`src/rtl/reg_two_read.sv`:
```
// Data register with two independent valid/ready read ports.
// Each read port tracks an unread value and counts values overwritten before they were read.
`timescale 1ns/1ps

module reg_two_read_port #(
    parameter int unsigned ovr_width = 8
) (
    input  logic                 clk,
    input  logic                 rst_n,
    input  logic                 wr_en_i,
    input  logic                 rdy_i,
    input  logic                 clr_ovr_i,
    output logic                 valid_o,
    output logic [ovr_width-1:0] ovr_o
);

    localparam logic [ovr_width-1:0] OVR_MAX = '1;

    logic                 valid_q, valid_d;
    logic [ovr_width-1:0] ovr_q, ovr_d;
    logic                 fire;

    assign fire = valid_q & rdy_i;

    // A write always leaves a pending value; a write into an unread slot is an overrun.
    always_comb begin
        valid_d = valid_q;
        ovr_d   = ovr_q;
        if (wr_en_i) begin
            valid_d = 1'b1;
        end else if (fire) begin
            valid_d = 1'b0;
        end
        if (clr_ovr_i) begin
            ovr_d = '0;
        end else if (wr_en_i && valid_q && !fire && ovr_q != OVR_MAX) begin
            ovr_d = ovr_q + ovr_width'(1);
        end
    end

    always_ff @(posedge clk or negedge rst_n) begin
        if (!rst_n) begin
            valid_q <= 1'b0;
            ovr_q   <= '0;
        end else begin
            valid_q <= valid_d;
            ovr_q   <= ovr_d;
        end
    end

    assign valid_o = valid_q;
    assign ovr_o   = ovr_q;

endmodule

module reg_two_read #(
    parameter int unsigned         width     = 1,
    parameter logic [width-1:0]    init      = '0,
    parameter int unsigned         ovr_width = 8
) (
    input  logic                 CLK,
    input  logic                 RST,
    input  logic [width-1:0]     D_IN,
    input  logic                 EN,
    output logic [width-1:0]     Q_OUT,
    output logic                 VALID_A,
    input  logic                 RDY_A,
    output logic [width-1:0]     DATA_A,
    output logic [ovr_width-1:0] OVR_A,
    output logic                 VALID_B,
    input  logic                 RDY_B,
    output logic [width-1:0]     DATA_B,
    output logic [ovr_width-1:0] OVR_B,
    input  logic                 CLR_OVR
);

    logic [width-1:0] q_q, q_d;

    always_comb begin
        q_d = q_q;
        if (EN) begin
            q_d = D_IN;
        end
    end

    always_ff @(posedge CLK or negedge RST) begin
        if (!RST) begin
            q_q <= init;
        end else begin
            q_q <= q_d;
        end
    end

    assign Q_OUT  = q_q;
    assign DATA_A = q_q;
    assign DATA_B = q_q;

    reg_two_read_port #(
        .ovr_width (ovr_width)
    ) u_port_a (
        .clk       (CLK),
        .rst_n     (RST),
        .wr_en_i   (EN),
        .rdy_i     (RDY_A),
        .clr_ovr_i (CLR_OVR),
        .valid_o   (VALID_A),
        .ovr_o     (OVR_A)
    );

    reg_two_read_port #(
        .ovr_width (ovr_width)
    ) u_port_b (
        .clk       (CLK),
        .rst_n     (RST),
        .wr_en_i   (EN),
        .rdy_i     (RDY_B),
        .clr_ovr_i (CLR_OVR),
        .valid_o   (VALID_B),
        .ovr_o     (OVR_B)
    );

endmodule

```
`config.mk`:
```
export PLATFORM = ihp-sg13g2
export DESIGN_NAME = reg_two_read
export DESIGN_NICKNAME = d
export VERILOG_FILES = /design/src/rtl/reg_two_read.sv
export SDC_FILE = /design/constraint.sdc
export NUM_CORES = 1
export LEC_CHECK = 0
export BUFFER_PORTS_ARGS = -buffer_cell sg13g2_buf_1
export CORE_UTILIZATION = 42
export DETAILED_ROUTE_END_ITERATION = 10
export PLACE_DENSITY = 0.75
export SYNTH_ARGS = -nofsm -noshare
export SYNTH_HDL_FRONTEND = slang
export SYNTH_HIERARCHICAL = 1
export SYNTH_SLANG_ARGS = --single-unit
export TNS_END_PERCENT = 20
```
`constraint.sdc`:
```
create_clock -name CLK -period 1.55 [get_ports CLK]
set_clock_uncertainty 0.1 [all_clocks]
set_input_delay 0.31 -clock CLK [delete_from_list [all_inputs] [get_ports CLK]]
set_output_delay 0.31 -clock CLK [all_outputs]
set_load 0.01 [all_outputs]
```
==> impl_results.html, run 1 <==
<table>
<tr><th>Metric</th><th>Value</th></tr>
<tr><th colspan="2">GRT</th></tr>
<tr><td>Gr ovfl total</td><td>0</td></tr>
<tr><td>Total GRT Usage</td><td>0.0486</td></tr>
<tr><td>Number of global-route vias before repair</td><td>849</td></tr>
<tr><td>Initial antenna violation count</td><td>0</td></tr>
<tr><td>Global-route wire length before repair</td><td>between 5 and 6 mm</td></tr>
<tr><td>Largest net degree at the start of global routing</td><td>9</td></tr>
<tr><th colspan="2">Detailed routing</th></tr>
<tr><td>Ratio of routed vias to standard cells</td><td>between 6 and 7</td></tr>
<tr><td>Detailed Route Iter0 Violations</td><td>40</td></tr>
<tr><td>Detailed-route wire length</td><td>~3.2 mm</td></tr>
<tr><td>Detailed-routed wire length on Metal4</td><td>around 13 um</td></tr>
<tr><td>Wire length on Metal2</td><td>around 1.8 mm</td></tr>
<tr><td>Number of vias after detailed routing</td><td>around 840</td></tr>
<tr><td>Routed Metal3 length</td><td>1.38 mm</td></tr>
<tr><td>First drt pass iteration count</td><td>4</td></tr>
<tr><td>Drt drc</td><td>0</td></tr>
<tr><td>Antenna-violating nets left</td><td>0</td></tr>
<tr><td>Routed wirelength normalized by instance count</td><td>around 23 um</td></tr>
<tr><th colspan="2">Layout</th></tr>
<tr><td>Flip-flop and latch area</td><td>approximately 930 um2</td></tr>
<tr><td>Final Instance Count excl. Fillers</td><td>139</td></tr>
<tr><td>Final layout net count</td><td>around 150</td></tr>
<tr><td>Area used by multi-input combinational logic</td><td>between 800 and 900 um2</td></tr>
<tr><td>Post-route standard cell area excluding fillers</td><td>2030 um2</td></tr>
<tr><td>Fill cell total of the finished layout</td><td>approximately 240</td></tr>
<tr><td>Layout overhead on the synthesized area</td><td>14.7%</td></tr>
<tr><td>Inserted Diodes</td><td>0</td></tr>
<tr><td>Ratio of cells with drive above 1 in the final layout</td><td>0.0647</td></tr>
<tr><td>End-of-flow core utilization</td><td>0.523</td></tr>
<tr><th colspan="2">STA</th></tr>
<tr><td>Hold Violations, Final</td><td>0</td></tr>
<tr><td>Worst Tran Pin Value</td><td>215 ps</td></tr>
<tr><td>Number of pins with negative max-slew slack in the final report</td><td>0</td></tr>
<tr><td>Ratio of final minimum period to clock period</td><td>0.696</td></tr>
<tr><td>Minimum period implied by the final worst setup slack</td><td>1080 ps</td></tr>
<tr><td>Final setup viols</td><td>0</td></tr>
<tr><td>Number of max-fanout violations in the final report</td><td>0</td></tr>
<tr><td>Worst slew margin relative to its limit</td><td>0.914</td></tr>
<tr><td>Unrepaired setup endpoints after global routing</td><td>no</td></tr>
<tr><td>Fmax</td><td>927 MHz</td></tr>
<tr><td>Post-route setup TNS</td><td>0 ps</td></tr>
<tr><th colspan="2">Floorplanning</th></tr>
<tr><td>IO Pins</td><td>28</td></tr>
<tr><td>Die boundary height</td><td>100 um</td></tr>
<tr><td>Total die area</td><td>around 10000 um2</td></tr>
<tr><td>Width of the die</td><td>approximately 100 um</td></tr>
<tr><td>Well-tap cell count</td><td>0</td></tr>
<tr><td>Starting density of the core</td><td>0.456</td></tr>
<tr><td># rows</td><td>16</td></tr>
<tr><td>Placeable core region</td><td>3890 um2</td></tr>
<tr><th colspan="2">Setup path</th></tr>
<tr><td>Worst Path Arrival</td><td>between 1000 and 1500 ps</td></tr>
<tr><td>Kind of end point of the critical path</td><td>flip-flop</td></tr>
<tr><td>Worst r2r dst</td><td>u_port_a/ovr_o[6]$_DFFE_PN0P_</td></tr>
<tr><td>Largest stage delay on the critical path</td><td>~210 ps</td></tr>
<tr><td>Setup crit start kind</td><td>input pin</td></tr>
<tr><td>Slack of the worst reg-to-reg path</td><td>490 ps</td></tr>
<tr><td>Slowest stage cell on the critical path</td><td>sg13g2_nand3b_1</td></tr>
<tr><td>Count of cells along the worst register-to-register path</td><td>4</td></tr>
<tr><td>CP cell instances</td><td>buf_1 -&gt; nand3b_1 -&gt; nor3_2 -&gt; and4_1 -&gt; nor3_1</td></tr>
<tr><td>Worst path required time</td><td>~1500 ps</td></tr>
<tr><td>Worst setup path category</td><td>in2reg</td></tr>
<tr><td>Worst r2r src</td><td>u_port_a/valid_o$_DFFE_PN0P_</td></tr>
<tr><td>Crit Path Max Fanout</td><td>5</td></tr>
<tr><th colspan="2">CTS</th></tr>
<tr><td>Clock tree buffer depth</td><td>2</td></tr>
<tr><td>Clock Root Buffer</td><td>sg13g2_buf_2</td></tr>
<tr><td>Cts bufs inserted</td><td>5</td></tr>
<tr><td>Quantity of gates resized following cts</td><td>0</td></tr>
<tr><td>Total of hold buffers inserted after clock tree synthesis</td><td>0</td></tr>
<tr><td>Clock-pin slew on the worst setup and hold paths</td><td>about 60 ps</td></tr>
<tr><td>H-tree level count</td><td>2</td></tr>
<tr><td>Clock tree from TritonCTS</td><td>built</td></tr>
<tr><td>Clock Sink Count</td><td>19</td></tr>
<tr><td>Insertion delay to the later sink of the worst-skew pair</td><td>roughly 200 ps</td></tr>
<tr><td>Number of buffers added for setup after CTS</td><td>0</td></tr>
<tr><th colspan="2">Logic synthesis</th></tr>
<tr><td>Register area share after synthesis</td><td>0.525</td></tr>
<tr><td>Most frequent cell after synthesis</td><td>sg13g2_dfrbpq_1</td></tr>
<tr><td>Most area-hungry cell type in the Yosys netlist</td><td>sg13g2_dfrbpq_1</td></tr>
<tr><td>Library cells used by synthesis</td><td>18</td></tr>
<tr><td>Synth Cell Area</td><td>about 1800 um2</td></tr>
<tr><td>Cells after Synth</td><td>104</td></tr>
<tr><td>Primary flip-flop cell chosen by synthesis mapping</td><td>sg13g2_dfrbpq_1</td></tr>
<tr><td>Post-synthesis net count</td><td>about 110</td></tr>
<tr><td>Mean post-synth cell area</td><td>between 15 and 20 um2</td></tr>
<tr><td>Most area-consuming cells after synthesis</td><td>sg13g2_dfrbpq_1 (53%), sg13g2_and4_1 (6.6%), sg13g2_nor2_1 (5.7%)</td></tr>
<tr><td>Commonest cells in the netlist</td><td>sg13g2_dfrbpq_1 (19), sg13g2_nor2_1 (14), sg13g2_nor3_1 (10)</td></tr>
<tr><td>Number of synthesized register bits</td><td>19</td></tr>
<tr><td>Total number of yosys warnings</td><td>5</td></tr>
<tr><td>Area share of the largest cell type after synthesis</td><td>0.525</td></tr>
<tr><th colspan="2">Place</th></tr>
<tr><td>Number of port buffers</td><td>27</td></tr>
<tr><td>Detailed Place HPWL</td><td>2.48 mm</td></tr>
<tr><td>Routability-driven placement congestion ratio</td><td>0.471</td></tr>
<tr><td>Instance area after placement</td><td>1980 um2</td></tr>
<tr><td>Placed instance count</td><td>133</td></tr>
<tr><th colspan="2">Power</th></tr>
<tr><td>Leak Pwr</td><td>119 nW</td></tr>
<tr><td>Power per Cell Area</td><td>roughly 440 nW/um2</td></tr>
<tr><td>Max VDD drop</td><td>3.23 mV</td></tr>
<tr><th colspan="2">Hold path</th></tr>
<tr><td>Class of the tightest hold or removal check</td><td>in2reg</td></tr>
<tr><td>Origin of the worst min-delay path</td><td>CLR_OVR</td></tr>
<tr><td>Number of cells on the worst hold path</td><td>2</td></tr>
<tr><td>End point of the worst hold path</td><td>u_port_a/ovr_o[7]$_DFFE_PN0P_</td></tr>
<tr><th colspan="2">Job</th></tr>
<tr><td>Max-cap violations</td><td>0</td></tr>
<tr><th colspan="2">Status</th></tr>
<tr><td>Outcome</td><td>finished clean</td></tr>
</table>
[layout make-up]
type,instances,share of cell area
clock buffers,5,0.0223
clock inverters,1,0.00268
inverters,2,0.00535
multi-input cells,79,0.394
flip-flops and latches,19,0.458
repair buffers,33,0.118
[worst max-delay path by stage]
stage	startpoint	endpoint	cells past startpoint
2_1_floorplan	RDY_A	u_port_a/ovr_o[6]$_DFFE_PN0P_	4
3_3_place_gp	EN	u_port_a/ovr_o[6]$_DFFE_PN0P_	5
3_5_place_dp	EN	u_port_a/ovr_o[6]$_DFFE_PN0P_	5
4_1_cts	u_port_a/ovr_o[5]$_DFFE_PN0P_	OVR_A[5]	2
5_1_grt	u_port_a/valid_o$_DFFE_PN0P_	u_port_a/ovr_o[1]$_DFFE_PN0P_	4
6_report	EN	u_port_a/ovr_o[6]$_DFFE_PN0P_	5
[per-stage QoR]
| stage | total power [mW] | hold slack, ps | setup WS, ps |
|---|---|---|---|
| global route | 0.922 | 205 | 355 |
| finish | 0.890 | 215 | 472 |
| floorplan | 0.708 | 209 | 457 |
| detailed placement | 0.731 | 199 | 256 |
| CTS | 0.896 | 211 | 470 |
| global placement | 0.730 | 197 | 278 |
[flip-flops by register name (all words and copies together) (netlist names)]
register          cells
u_port_b/valid_o      1
DATA_A                1
u_port_a/ovr_o        8
u_port_b/ovr_o        8
u_port_a/valid_o      1
[metal layers]
| layer | global-route usage | vias up | part of all wire |
|---|---|---|---|
| Metal5 | 0 | - | 0 |
| Metal4 | 0 | 0 | 0.0040 |
| Metal3 | 0.0727 | 8 | 0.43 |
| Metal2 | 0.128 | 380 | 0.57 |
| Metal1 | - | 454 | - |
[cells by family after synthesis]
| group | Yosys count | synth area share |
|---|---|---|
| AOI/OAI and AO/OA | 8 | 0.0409 |
| xor gates and xnor gates | 2 | 0.0164 |
| buffers and inverters | 6 | 0.0225 |
| DFF | 19 | 0.525 |
| muxes | 3 | 0.0307 |
| and+or+nand+nor | 66 | 0.364 |
[layout by cell type (no fill, tap or decap)]
master,synthesis,final
sg13g2_and4_1,8,8
sg13g2_dfrbpq_1,19,19
sg13g2_nor3_2,2,2
sg13g2_inv_1,2,3
sg13g2_nor2_2,2,2
sg13g2_a21oi_1,8,8
sg13g2_buf_2,0,5
sg13g2_xnor2_1,2,2
sg13g2_nand3b_1,2,2
sg13g2_mux2_1,3,3
sg13g2_buf_1,4,33
sg13g2_nor2_1,14,14
sg13g2_nand4_1,2,2
sg13g2_nand2_1,8,8
sg13g2_nand2b_1,4,4
sg13g2_nand3_1,6,6
sg13g2_nor2b_1,4,4
sg13g2_and3_1,4,4
sg13g2_nor3_1,10,10
[where the power goes]
part	switching (mW)	internal, mW	total [mW]
clock network	0.104	0.0660	0.171
logic	0.0263	0.0176	0.0439
registers	0.00755	0.668	0.675
total	0.138	0.751	0.890
[worst max-delay path, delay by kind of cell]
kind          cells  cell delay [ps]
simple gates      4              650
buf+inv           1              100
Power figures use the tool's default switching activity.
==> run 2: changes to the inputs <==
Settings changed: ABC_AREA from default to 1, PLACE_DENSITY 0.75 to 0.77.
Clock period 1.55 ns to 0.9 ns, I/O delays scaled along.
==> run 2 against run 1 <==
  * The run now ends with negative setup slack unresolved
  * Via count grew 40%
  * Register-to-register slack worse by 660 ps
  * Synthesized area grew 8.2%
  * Sequential cell count unchanged
  * Critical path type is now reg2reg
  * Highest routed layer unchanged
==> impl_results.html, run 2 <==
<table>
<tr><th>Metric</th><th>Value</th></tr>
<tr><th colspan="2">Detailed routing</th></tr>
<tr><td>First drt pass iteration count</td><td>5 (was 4)</td></tr>
<tr><td>Detailed-route wire length</td><td>4.31 mm (was 3.21 mm)</td></tr>
<tr><td>Routed wirelength normalized by instance count</td><td>19.0 um (was 23.1 um)</td></tr>
<tr><td>Number of vias after detailed routing</td><td>1181 (was 842)</td></tr>
<tr><td>Ratio of routed vias to standard cells</td><td>5.20 (was 6.06)</td></tr>
<tr><td>Drt drc</td><td>0 (unchanged)</td></tr>
<tr><td>Antenna-violating nets left</td><td>0 (unchanged)</td></tr>
<tr><td>Detailed Route Iter0 Violations</td><td>76 (was 40)</td></tr>
<tr><th colspan="2">Setup path</th></tr>
<tr><td>Largest stage delay on the critical path</td><td>210 ps (about the same)</td></tr>
<tr><td>Slowest stage cell on the critical path</td><td>sg13g2_dfrbpq_2 (was sg13g2_nand3b_1)</td></tr>
<tr><td>CP cell instances</td><td>nand2_2 -&gt; nor3_2 -&gt; nand4_1 -&gt; nand2_2 -&gt; buf_1 -&gt; nand3_1 -&gt; nand2_1 (was buf_1 -&gt; nand3b_1 -&gt; nor3_2 -&gt; and4_1 -&gt; nor3_1)</td></tr>
<tr><td>CP dominant cell by count</td><td>sg13g2_nand2_2</td></tr>
<tr><td>Crit Path Max Fanout</td><td>6 (was 5)</td></tr>
<tr><td>Kind of end point of the critical path</td><td>flip-flop (unchanged)</td></tr>
<tr><td>Worst path required time</td><td>870 ps (was 1530 ps)</td></tr>
<tr><td>Worst setup path category</td><td>reg2reg (was in2reg)</td></tr>
<tr><td>Setup crit start kind</td><td>flip-flop (was input pin)</td></tr>
<tr><td>Worst Path Arrival</td><td>1050 ps (was 1060 ps)</td></tr>
<tr><td>Count of cells along the worst register-to-register path</td><td>7 (was 4)</td></tr>
<tr><th colspan="2">STA</th></tr>
<tr><td>Final setup viols</td><td>19 (was 0)</td></tr>
<tr><td>Fmax</td><td>between 900 and 1000 MHz</td></tr>
<tr><td>Unrepaired setup endpoints after global routing</td><td>yes (was no)</td></tr>
<tr><td>Ratio of final minimum period to clock period</td><td>1.19</td></tr>
<tr><td>Hold Violations, Final</td><td>0 (unchanged)</td></tr>
<tr><td>Worst Tran Pin Value</td><td>189 ps (was 215 ps)</td></tr>
<tr><td>Number of max-fanout violations in the final report</td><td>0 (unchanged)</td></tr>
<tr><td>Worst Slack Setup Final</td><td>-173 ps (was 472 ps)</td></tr>
<tr><td>Number of pins with negative max-slew slack in the final report</td><td>0 (unchanged)</td></tr>
<tr><td>Worst slew margin relative to its limit</td><td>0.925 (was 0.914)</td></tr>
<tr><td>Post-route setup TNS</td><td>-1990 ps (was 0 ps)</td></tr>
<tr><td>Minimum period implied by the final worst setup slack</td><td>1070 ps</td></tr>
<tr><th colspan="2">CTS</th></tr>
<tr><td>Clock tree from TritonCTS</td><td>built (unchanged)</td></tr>
<tr><td>Cts bufs inserted</td><td>5 (unchanged)</td></tr>
<tr><td>Clock-pin slew on the worst setup and hold paths</td><td>70 ps (was 60 ps)</td></tr>
<tr><td>Clock Sink Count</td><td>19 (unchanged)</td></tr>
<tr><td>Clock tree buffer depth</td><td>2 (unchanged)</td></tr>
<tr><td>H-tree level count</td><td>2 (unchanged)</td></tr>
<tr><td>Clock Root Buffer</td><td>sg13g2_buf_2 (unchanged)</td></tr>
<tr><td>Insertion delay to the later sink of the worst-skew pair</td><td>200 ps (about the same)</td></tr>
<tr><th colspan="2">Floorplanning</th></tr>
<tr><td>IO Pins</td><td>28 (unchanged)</td></tr>
<tr><td>Well-tap cell count</td><td>0 (unchanged)</td></tr>
<tr><td>Width of the die</td><td>103 um (was 100 um)</td></tr>
<tr><td>Starting density of the core</td><td>0.444 (was 0.456)</td></tr>
<tr><td>Placeable core region</td><td>4320 um2 (was 3890 um2)</td></tr>
<tr><td># rows</td><td>17 (was 16)</td></tr>
<tr><td>Die boundary height</td><td>103 um (was 100 um)</td></tr>
<tr><td>Total die area</td><td>10500 um2 (was 9990 um2)</td></tr>
<tr><th colspan="2">GRT</th></tr>
<tr><td>Largest net degree at the start of global routing</td><td>9 (unchanged)</td></tr>
<tr><td>Global-route wire length before repair</td><td>6.91 mm (was 5.06 mm)</td></tr>
<tr><td>Gr ovfl total</td><td>0 (unchanged)</td></tr>
<tr><td>Initial antenna violation count</td><td>0 (unchanged)</td></tr>
<tr><td>Number of global-route vias before repair</td><td>1135 (was 849)</td></tr>
<tr><td>Total GRT Usage</td><td>0.0583 (was 0.0486)</td></tr>
<tr><th colspan="2">Logic synthesis</th></tr>
<tr><td>Cells after Synth</td><td>137 (was 104)</td></tr>
<tr><td>Number of synthesized register bits</td><td>19 (unchanged)</td></tr>
<tr><td>Commonest cells in the netlist</td><td>sg13g2_nand2_1 (26), sg13g2_inv_1 (20), sg13g2_dfrbpq_1 (19) (was sg13g2_dfrbpq_1 (19), sg13g2_nor2_1 (14), sg13g2_nor3_1 (10))</td></tr>
<tr><td>Register area share after synthesis</td><td>0.485 (was 0.525)</td></tr>
<tr><td>Mean post-synth cell area</td><td>14.0 um2 (was 17.0 um2)</td></tr>
<tr><td>Primary flip-flop cell chosen by synthesis mapping</td><td>sg13g2_dfrbpq_1 (unchanged)</td></tr>
<tr><td>Synth Cell Area</td><td>1920 um2 (was 1770 um2)</td></tr>
<tr><td>Most frequent cell after synthesis</td><td>sg13g2_nand2_1 (was sg13g2_dfrbpq_1)</td></tr>
<tr><td>Library cells used by synthesis</td><td>14 (was 18)</td></tr>
<tr><td>Total number of yosys warnings</td><td>5 (unchanged)</td></tr>
<tr><td>Most area-hungry cell type in the Yosys netlist</td><td>sg13g2_dfrbpq_1 (unchanged)</td></tr>
<tr><td>Post-synthesis net count</td><td>144 (was 111)</td></tr>
<tr><td>Area share of the largest cell type after synthesis</td><td>0.485 (was 0.525)</td></tr>
<tr><td>Most area-consuming cells after synthesis</td><td>sg13g2_dfrbpq_1 (49%), sg13g2_nand2_1 (9.8%), sg13g2_nand3_1 (6.6%) (was sg13g2_dfrbpq_1 (53%), sg13g2_and4_1 (6.6%), sg13g2_nor2_1 (5.7%))</td></tr>
<tr><th colspan="2">Layout</th></tr>
<tr><td>Ratio of cells with drive above 1 in the final layout</td><td>0.348 (was 0.0647)</td></tr>
<tr><td>End-of-flow core utilization</td><td>0.637 (was 0.523)</td></tr>
<tr><td>Post-route standard cell area excluding fillers</td><td>2750 um2 (was 2030 um2)</td></tr>
<tr><td>Fill cell total of the finished layout</td><td>235 (was 239)</td></tr>
<tr><td>Final layout net count</td><td>233 (was 147)</td></tr>
<tr><td>Most frequent cells in the layout</td><td>sg13g2_buf_1 (53), sg13g2_buf_2 (34), sg13g2_inv_1 (20) (was sg13g2_buf_1 (33), sg13g2_dfrbpq_1 (19), sg13g2_nor2_1 (14))</td></tr>
<tr><td>Layout overhead on the synthesized area</td><td>43.5% (was 14.7%)</td></tr>
<tr><td>Leading cell type in the layout, fill and taps excluded</td><td>sg13g2_buf_1 (unchanged)</td></tr>
<tr><td>Inserted Diodes</td><td>0 (unchanged)</td></tr>
<tr><th colspan="2">Job</th></tr>
<tr><td>Max-cap violations</td><td>0 (unchanged)</td></tr>
<tr><th colspan="2">Place</th></tr>
<tr><td>Detailed Place HPWL</td><td>3.33 mm (was 2.48 mm)</td></tr>
<tr><td>Number of port buffers</td><td>27 (unchanged)</td></tr>
<tr><td>Instance area after placement</td><td>2440 um2 (was 1980 um2)</td></tr>
<tr><td>Routability-driven placement congestion ratio</td><td>0.503 (was 0.471)</td></tr>
<tr><th colspan="2">Power</th></tr>
<tr><td>Leak Pwr</td><td>112 nW (was 119 nW)</td></tr>
<tr><td>Max VDD drop</td><td>7.55 mV (was 3.23 mV)</td></tr>
<tr><td>Pwr Total</td><td>1.68 mW (was 0.890 mW)</td></tr>
<tr><td>Power per Cell Area</td><td>612 nW/um2 (was 437 nW/um2)</td></tr>
<tr><th colspan="2">Hold path</th></tr>
<tr><td>Number of cells on the worst hold path</td><td>3 (was 2)</td></tr>
<tr><td>Class of the tightest hold or removal check</td><td>in2reg (unchanged)</td></tr>
<tr><th colspan="2">Status</th></tr>
<tr><td>Outcome</td><td>finished with violations (was finished clean)</td></tr>
<tr><td>Failing checks</td><td>negative setup slack</td></tr>
</table>
==> run 2: changes by cell type after synthesis, sizes merged, moves of 8 or more <==
cell	before	now
nand2	8	35
nand3	6	14
and4	8	0
inv	2	25
==> run 2: where the power goes <==
group | switching (mW) | internal (mW)
Combinational | 0.0960 | 0.0778
Clock | 0.193 | 0.139
Sequential | 0.0138 | 1.16
==> run 2: critical path: cells and delay by family (launching register included) <==
kind	cells	cell delay (ps)
AND/OR/NAND/NOR	6	550
flip-flops	1	210
buffers and inverters	1	90
==> run 2: repair_timing <==
item                                    4_1_cts  5_1_grt
hold buffers                                  0        0
endpoints found under the setup margin       17       28
endpoints found under the hold margin         0        0
pin swaps                                    10        4
setup buffers                                 9        5
gates resized for setup                      13       31
==> run 2: area by class of cell <==
class / instances / area (um2) / share of cell area
Inverter: 25 / 147 / 0.0534
Sequential cell: 19 / 949 / 0.345
Timing Repair Buffer: 84 / 728 / 0.264
Clock buffer: 7 / 59.9 / 0.0218
Clock inverter: 1 / 5.44 / 0.00198
Multi-Input combinational cell: 91 / 864 / 0.314
==> run 2: routing by layer <==
metal,vias up,GRT usage,wire length (um)
Metal5,-,0,0
Metal4,0,0.000928,119
Metal2,514,0.167,2490
Metal1,631,-,-
Metal3,36,0.0781,1700
==> run 2: cell families after synthesis <==
group	share of synthesized area
DFF	0.485
and+or+nand+nor	0.394
AOI/OAI and AO/OA	0.0378
buffers and inverters	0.0833
==> run 2: worst paths after layout <==
kind | from | to | slack [ps]
hold / removal | D_IN | DATA_A$_DFFE_PN0P_ | 30
min in group asynchronous | RST | DATA_A$_DFFE_PN0P_ | 160
max in group asynchronous | RST | u_port_b/ovr_o[6]$_DFFE_PN0P_ | 360
hold reg to reg | DATA_A$_DFFE_PN0P_ | DATA_A$_DFFE_PN0P_ | 220
setup / recovery | u_port_b/ovr_o[0]$_DFFE_PN0P_ | u_port_b/ovr_o[1]$_DFFE_PN0P_ | -170
setup reg to reg | u_port_b/ovr_o[0]$_DFFE_PN0P_ | u_port_b/ovr_o[1]$_DFFE_PN0P_ | -170
==> run 2: through the flow <==
| stage | hold WS [ps] | cells | setup slack, ps |
|---|---|---|---|
| after CTS | 34.7 | 222 | -122 |
| after global placement | 190 | 205 | -104 |
| after floorplan | 133 | 137 | -105 |
| final | 34.5 | 227 | -173 |
| after global routing | 19.2 | 227 | -260 |
| after detailed placement | 200 | 205 | -138 |
==> run 3: changes to the inputs <==
Settings changed: GPL_TIMING_DRIVEN from default to 0.
==> run 3 against run 2 <==
  * The run still ends with negative setup slack unresolved
  * Non-clock buffer count fell by 25
  * Wire length rose by 0.93%
  * Largest cell class unchanged
  * Critical path depth did not move
==> impl_results.html, run 3 (synthesized netlist as in run 2, its figures left out) <==
<table>
<tr><th>Metric</th><th>Value</th></tr>
<tr><th colspan="2">Detailed routing</th></tr>
<tr><td>Ratio of routed vias to standard cells</td><td>5.74 (was 5.20)</td></tr>
<tr><td>Antenna-violating nets left</td><td>0 (unchanged)</td></tr>
<tr><td>Drt drc</td><td>0 (unchanged)</td></tr>
<tr><td>First drt pass iteration count</td><td>4 (was 5)</td></tr>
<tr><td>Detailed Route Iter0 Violations</td><td>87 (was 76)</td></tr>
<tr><td>Routed wirelength normalized by instance count</td><td>21.5 um (was 19.0 um)</td></tr>
<tr><td>Number of vias after detailed routing</td><td>1160 (was 1181)</td></tr>
<tr><td>Detailed-route wire length</td><td>4.35 mm (was 4.31 mm)</td></tr>
<tr><th colspan="2">GRT</th></tr>
<tr><td>Global-route wire length before repair</td><td>6.47 mm (was 6.91 mm)</td></tr>
<tr><td>Largest net degree at the start of global routing</td><td>9 (unchanged)</td></tr>
<tr><td>Number of global-route vias before repair</td><td>1027 (was 1135)</td></tr>
<tr><td>Gr ovfl total</td><td>0 (unchanged)</td></tr>
<tr><td>Total GRT Usage</td><td>0.0566 (was 0.0583)</td></tr>
<tr><td>Initial antenna violation count</td><td>0 (unchanged)</td></tr>
<tr><th colspan="2">CTS</th></tr>
<tr><td>Cts bufs inserted</td><td>5 (unchanged)</td></tr>
<tr><td>Clock-pin slew on the worst setup and hold paths</td><td>60 ps (was 70 ps)</td></tr>
<tr><td>Clock Sink Count</td><td>19 (unchanged)</td></tr>
<tr><td>Clock tree buffer depth</td><td>2 (unchanged)</td></tr>
<tr><td>Clock Root Buffer</td><td>sg13g2_buf_2 (unchanged)</td></tr>
<tr><td>Total of hold buffers inserted after clock tree synthesis</td><td>0 (unchanged)</td></tr>
<tr><td>H-tree level count</td><td>2 (unchanged)</td></tr>
<tr><td>Insertion delay to the later sink of the worst-skew pair</td><td>200 ps (about the same)</td></tr>
<tr><td>Clock tree from TritonCTS</td><td>built (unchanged)</td></tr>
<tr><th colspan="2">Floorplanning</th></tr>
<tr><td># rows</td><td>17 (unchanged)</td></tr>
<tr><td>Total die area</td><td>10500 um2 (unchanged)</td></tr>
<tr><td>Width of the die</td><td>103 um (unchanged)</td></tr>
<tr><td>Die boundary height</td><td>103 um (unchanged)</td></tr>
<tr><td>IO Pins</td><td>28 (unchanged)</td></tr>
<tr><td>Starting density of the core</td><td>0.444 (unchanged)</td></tr>
<tr><td>Well-tap cell count</td><td>0 (unchanged)</td></tr>
<tr><td>Placeable core region</td><td>4320 um2 (unchanged)</td></tr>
<tr><th colspan="2">STA</th></tr>
<tr><td>Number of pins with negative max-slew slack in the final report</td><td>0 (unchanged)</td></tr>
<tr><td>Final setup viols</td><td>18 (was 19)</td></tr>
<tr><td>Worst slew margin relative to its limit</td><td>0.904 (was 0.925)</td></tr>
<tr><td>Worst Tran Pin Value</td><td>240 ps (was 189 ps)</td></tr>
<tr><td>Minimum period implied by the final worst setup slack</td><td>1150 ps (was 1070 ps)</td></tr>
<tr><td>Ratio of final minimum period to clock period</td><td>1.28 (was 1.19)</td></tr>
<tr><td>Hold Violations, Final</td><td>0 (unchanged)</td></tr>
<tr><td>Unrepaired setup endpoints after global routing</td><td>yes (unchanged)</td></tr>
<tr><td>Number of max-fanout violations in the final report</td><td>0 (unchanged)</td></tr>
<tr><td>Worst Slack Setup Final</td><td>-249 ps (was -173 ps)</td></tr>
<tr><td>Fmax</td><td>870 MHz (was 932 MHz)</td></tr>
<tr><th colspan="2">Setup path</th></tr>
<tr><td>CP dominant cell by count</td><td>sg13g2_nand2_2 (unchanged)</td></tr>
<tr><td>Kind of end point of the critical path</td><td>flip-flop (unchanged)</td></tr>
<tr><td>Worst Path Arrival</td><td>1130 ps (was 1050 ps)</td></tr>
<tr><td>Slowest stage cell on the critical path</td><td>sg13g2_dfrbpq_2 (unchanged)</td></tr>
<tr><td>Worst path required time</td><td>880 ps (was 870 ps)</td></tr>
<tr><td>Critical path buffer and inverter count</td><td>1 (unchanged)</td></tr>
<tr><td>Setup crit start kind</td><td>flip-flop (unchanged)</td></tr>
<tr><td>Count of cells along the worst register-to-register path</td><td>7 (unchanged)</td></tr>
<tr><td>Beginning of the critical path</td><td>u_port_b/ovr_o[0]$_DFFE_PN0P_ (unchanged)</td></tr>
<tr><td>Worst setup path category</td><td>reg2reg (unchanged)</td></tr>
<tr><td>Crit. path cell count</td><td>7 (unchanged)</td></tr>
<tr><td>Top Family by Delay on Critical Path</td><td>simple AND/OR/NAND/NOR gates (unchanged)</td></tr>
<tr><td>Worst r2r src</td><td>u_port_b/ovr_o[0]$_DFFE_PN0P_ (unchanged)</td></tr>
<tr><td>Crit Path Max Fanout</td><td>5 (was 6)</td></tr>
<tr><td>CP cell instances</td><td>nand2_2 -&gt; nor3_2 -&gt; nand4_1 -&gt; nand2_2 -&gt; buf_2 -&gt; nand3_1 -&gt; nand2_1 (was nand2_2 -&gt; nor3_2 -&gt; nand4_1 -&gt; nand2_2 -&gt; buf_1 -&gt; nand3_1 -&gt; nand2_1)</td></tr>
<tr><td>Largest stage delay on the critical path</td><td>220 ps (was 210 ps)</td></tr>
<tr><th colspan="2">Power</th></tr>
<tr><td>Leak Pwr</td><td>126 nW (was 112 nW)</td></tr>
<tr><td>Max VDD drop</td><td>7.83 mV (was 7.55 mV)</td></tr>
<tr><td>Pwr Total</td><td>1.67 mW (was 1.68 mW)</td></tr>
<tr><td>Power per Cell Area</td><td>668 nW/um2 (was 612 nW/um2)</td></tr>
<tr><th colspan="2">Layout</th></tr>
<tr><td>Ratio of cells with drive above 1 in the final layout</td><td>0.287 (was 0.348)</td></tr>
<tr><td>Fill cell total of the finished layout</td><td>237 (was 235)</td></tr>
<tr><td>Post-route standard cell area excluding fillers</td><td>2500 um2 (was 2750 um2)</td></tr>
<tr><td>Layout overhead on the synthesized area</td><td>30.2% (was 43.5%)</td></tr>
<tr><td>Flip-flop and latch area</td><td>953 um2 (was 949 um2)</td></tr>
<tr><td>Leading cell type in the layout, fill and taps excluded</td><td>sg13g2_buf_1 (unchanged)</td></tr>
<tr><td>Final layout net count</td><td>208 (was 233)</td></tr>
<tr><td>Inserted Diodes</td><td>0 (unchanged)</td></tr>
<tr><td>Area used by multi-input combinational logic</td><td>869 um2 (was 864 um2)</td></tr>
<tr><td>End-of-flow core utilization</td><td>0.578 (was 0.637)</td></tr>
<tr><td>Most frequent cells in the layout</td><td>sg13g2_buf_1 (51), sg13g2_inv_1 (21), sg13g2_nand2_1 (19) (was sg13g2_buf_1 (53), sg13g2_buf_2 (34), sg13g2_inv_1 (20))</td></tr>
<tr><th colspan="2">Status</th></tr>
<tr><td>Failing checks</td><td>negative setup slack (unchanged)</td></tr>
<tr><td>Outcome</td><td>finished with violations (unchanged)</td></tr>
<tr><th colspan="2">Hold path</th></tr>
<tr><td>Number of cells on the worst hold path</td><td>3 (unchanged)</td></tr>
<tr><td>Class of the tightest hold or removal check</td><td>in2reg (unchanged)</td></tr>
<tr><td>Origin of the worst min-delay path</td><td>D_IN (unchanged)</td></tr>
<tr><th colspan="2">Place</th></tr>
<tr><td>Detailed Place HPWL</td><td>2.98 mm (was 3.33 mm)</td></tr>
<tr><td>Number of port buffers</td><td>27 (unchanged)</td></tr>
<tr><td>Instance area after placement</td><td>2180 um2 (was 2440 um2)</td></tr>
<tr><td>Routability-driven placement congestion ratio</td><td>0.500 (was 0.503)</td></tr>
<tr><th colspan="2">Job</th></tr>
<tr><td>Max-cap violations</td><td>0 (unchanged)</td></tr>
</table>
==> run 3: final timing paths <==
| path | end | slack [ps] |
|---|---|---|
| setup / recovery | u_port_b/ovr_o[2]$_DFFE_PN0P_ | -250 |
| hold / removal | DATA_A$_DFFE_PN0P_ | 40 |
| setup reg to reg | u_port_b/ovr_o[2]$_DFFE_PN0P_ | -250 |
| hold reg to reg | DATA_A$_DFFE_PN0P_ | 210 |
| max in group asynchronous | u_port_a/ovr_o[1]$_DFFE_PN0P_ | 150 |
| min in group asynchronous | u_port_b/ovr_o[7]$_DFFE_PN0P_ | 230 |
==> run 3: per-layer routing <==
layer / wire [um] / vias to the layer above / part of all wire / track usage
Metal5: 0 / - / 0 / 0
Metal3: 1620 / 63 / 0.37 / 0.0709
Metal1: - / 580 / - / -
Metal2: 2420 / 517 / 0.56 / 0.166
Metal4: 308 / 0 / 0.071 / 0.00325
==> run 3: tightest hold or removal path, cell delays in order <==
cell,delay (ps)
sg13g2_buf_1,60
sg13g2_nand2_2,30
sg13g2_nand2_2,40
==> run 3: where the power goes <==
group / internal, mW / total, mW / switching [mW]
Clock: 0.138 / 0.325 / 0.187
Sequential: 1.17 / 1.18 / 0.0166
Combinational: 0.0656 / 0.158 / 0.0922
Total: 1.37 / 1.67 / 0.296
==> run 3: cell type report <==
type | count | share of cell area
Sequential cell | 19 | 0.382
Multi-Input combinational cell | 91 | 0.348
Timing Repair Buffer | 57 | 0.179
Inverter | 25 | 0.0596
Clock buffer | 7 | 0.0240
Buffer | 2 | 0.00581
Clock inverter | 1 | 0.00218
==> run 3: what timing repair did <==
item                       4_1_cts  5_1_grt
gates resized for setup          6       20
pin swaps                        9       13
setup buffers                   14        9
setup endpoints to repair       17       21
==> run 3: through the flow <==
step	std cells	setup slack (ps)	hold WS, ps	setup TNS [ps]
floorplan	137	-105	133	-1190
global placement	164	-196	195	-3780
detailed placement	171	-225	213	-3620
CTS	193	-137	32.5	-1930
global route	202	-368	5.91	-4220
finish	202	-249	36.8	-2690
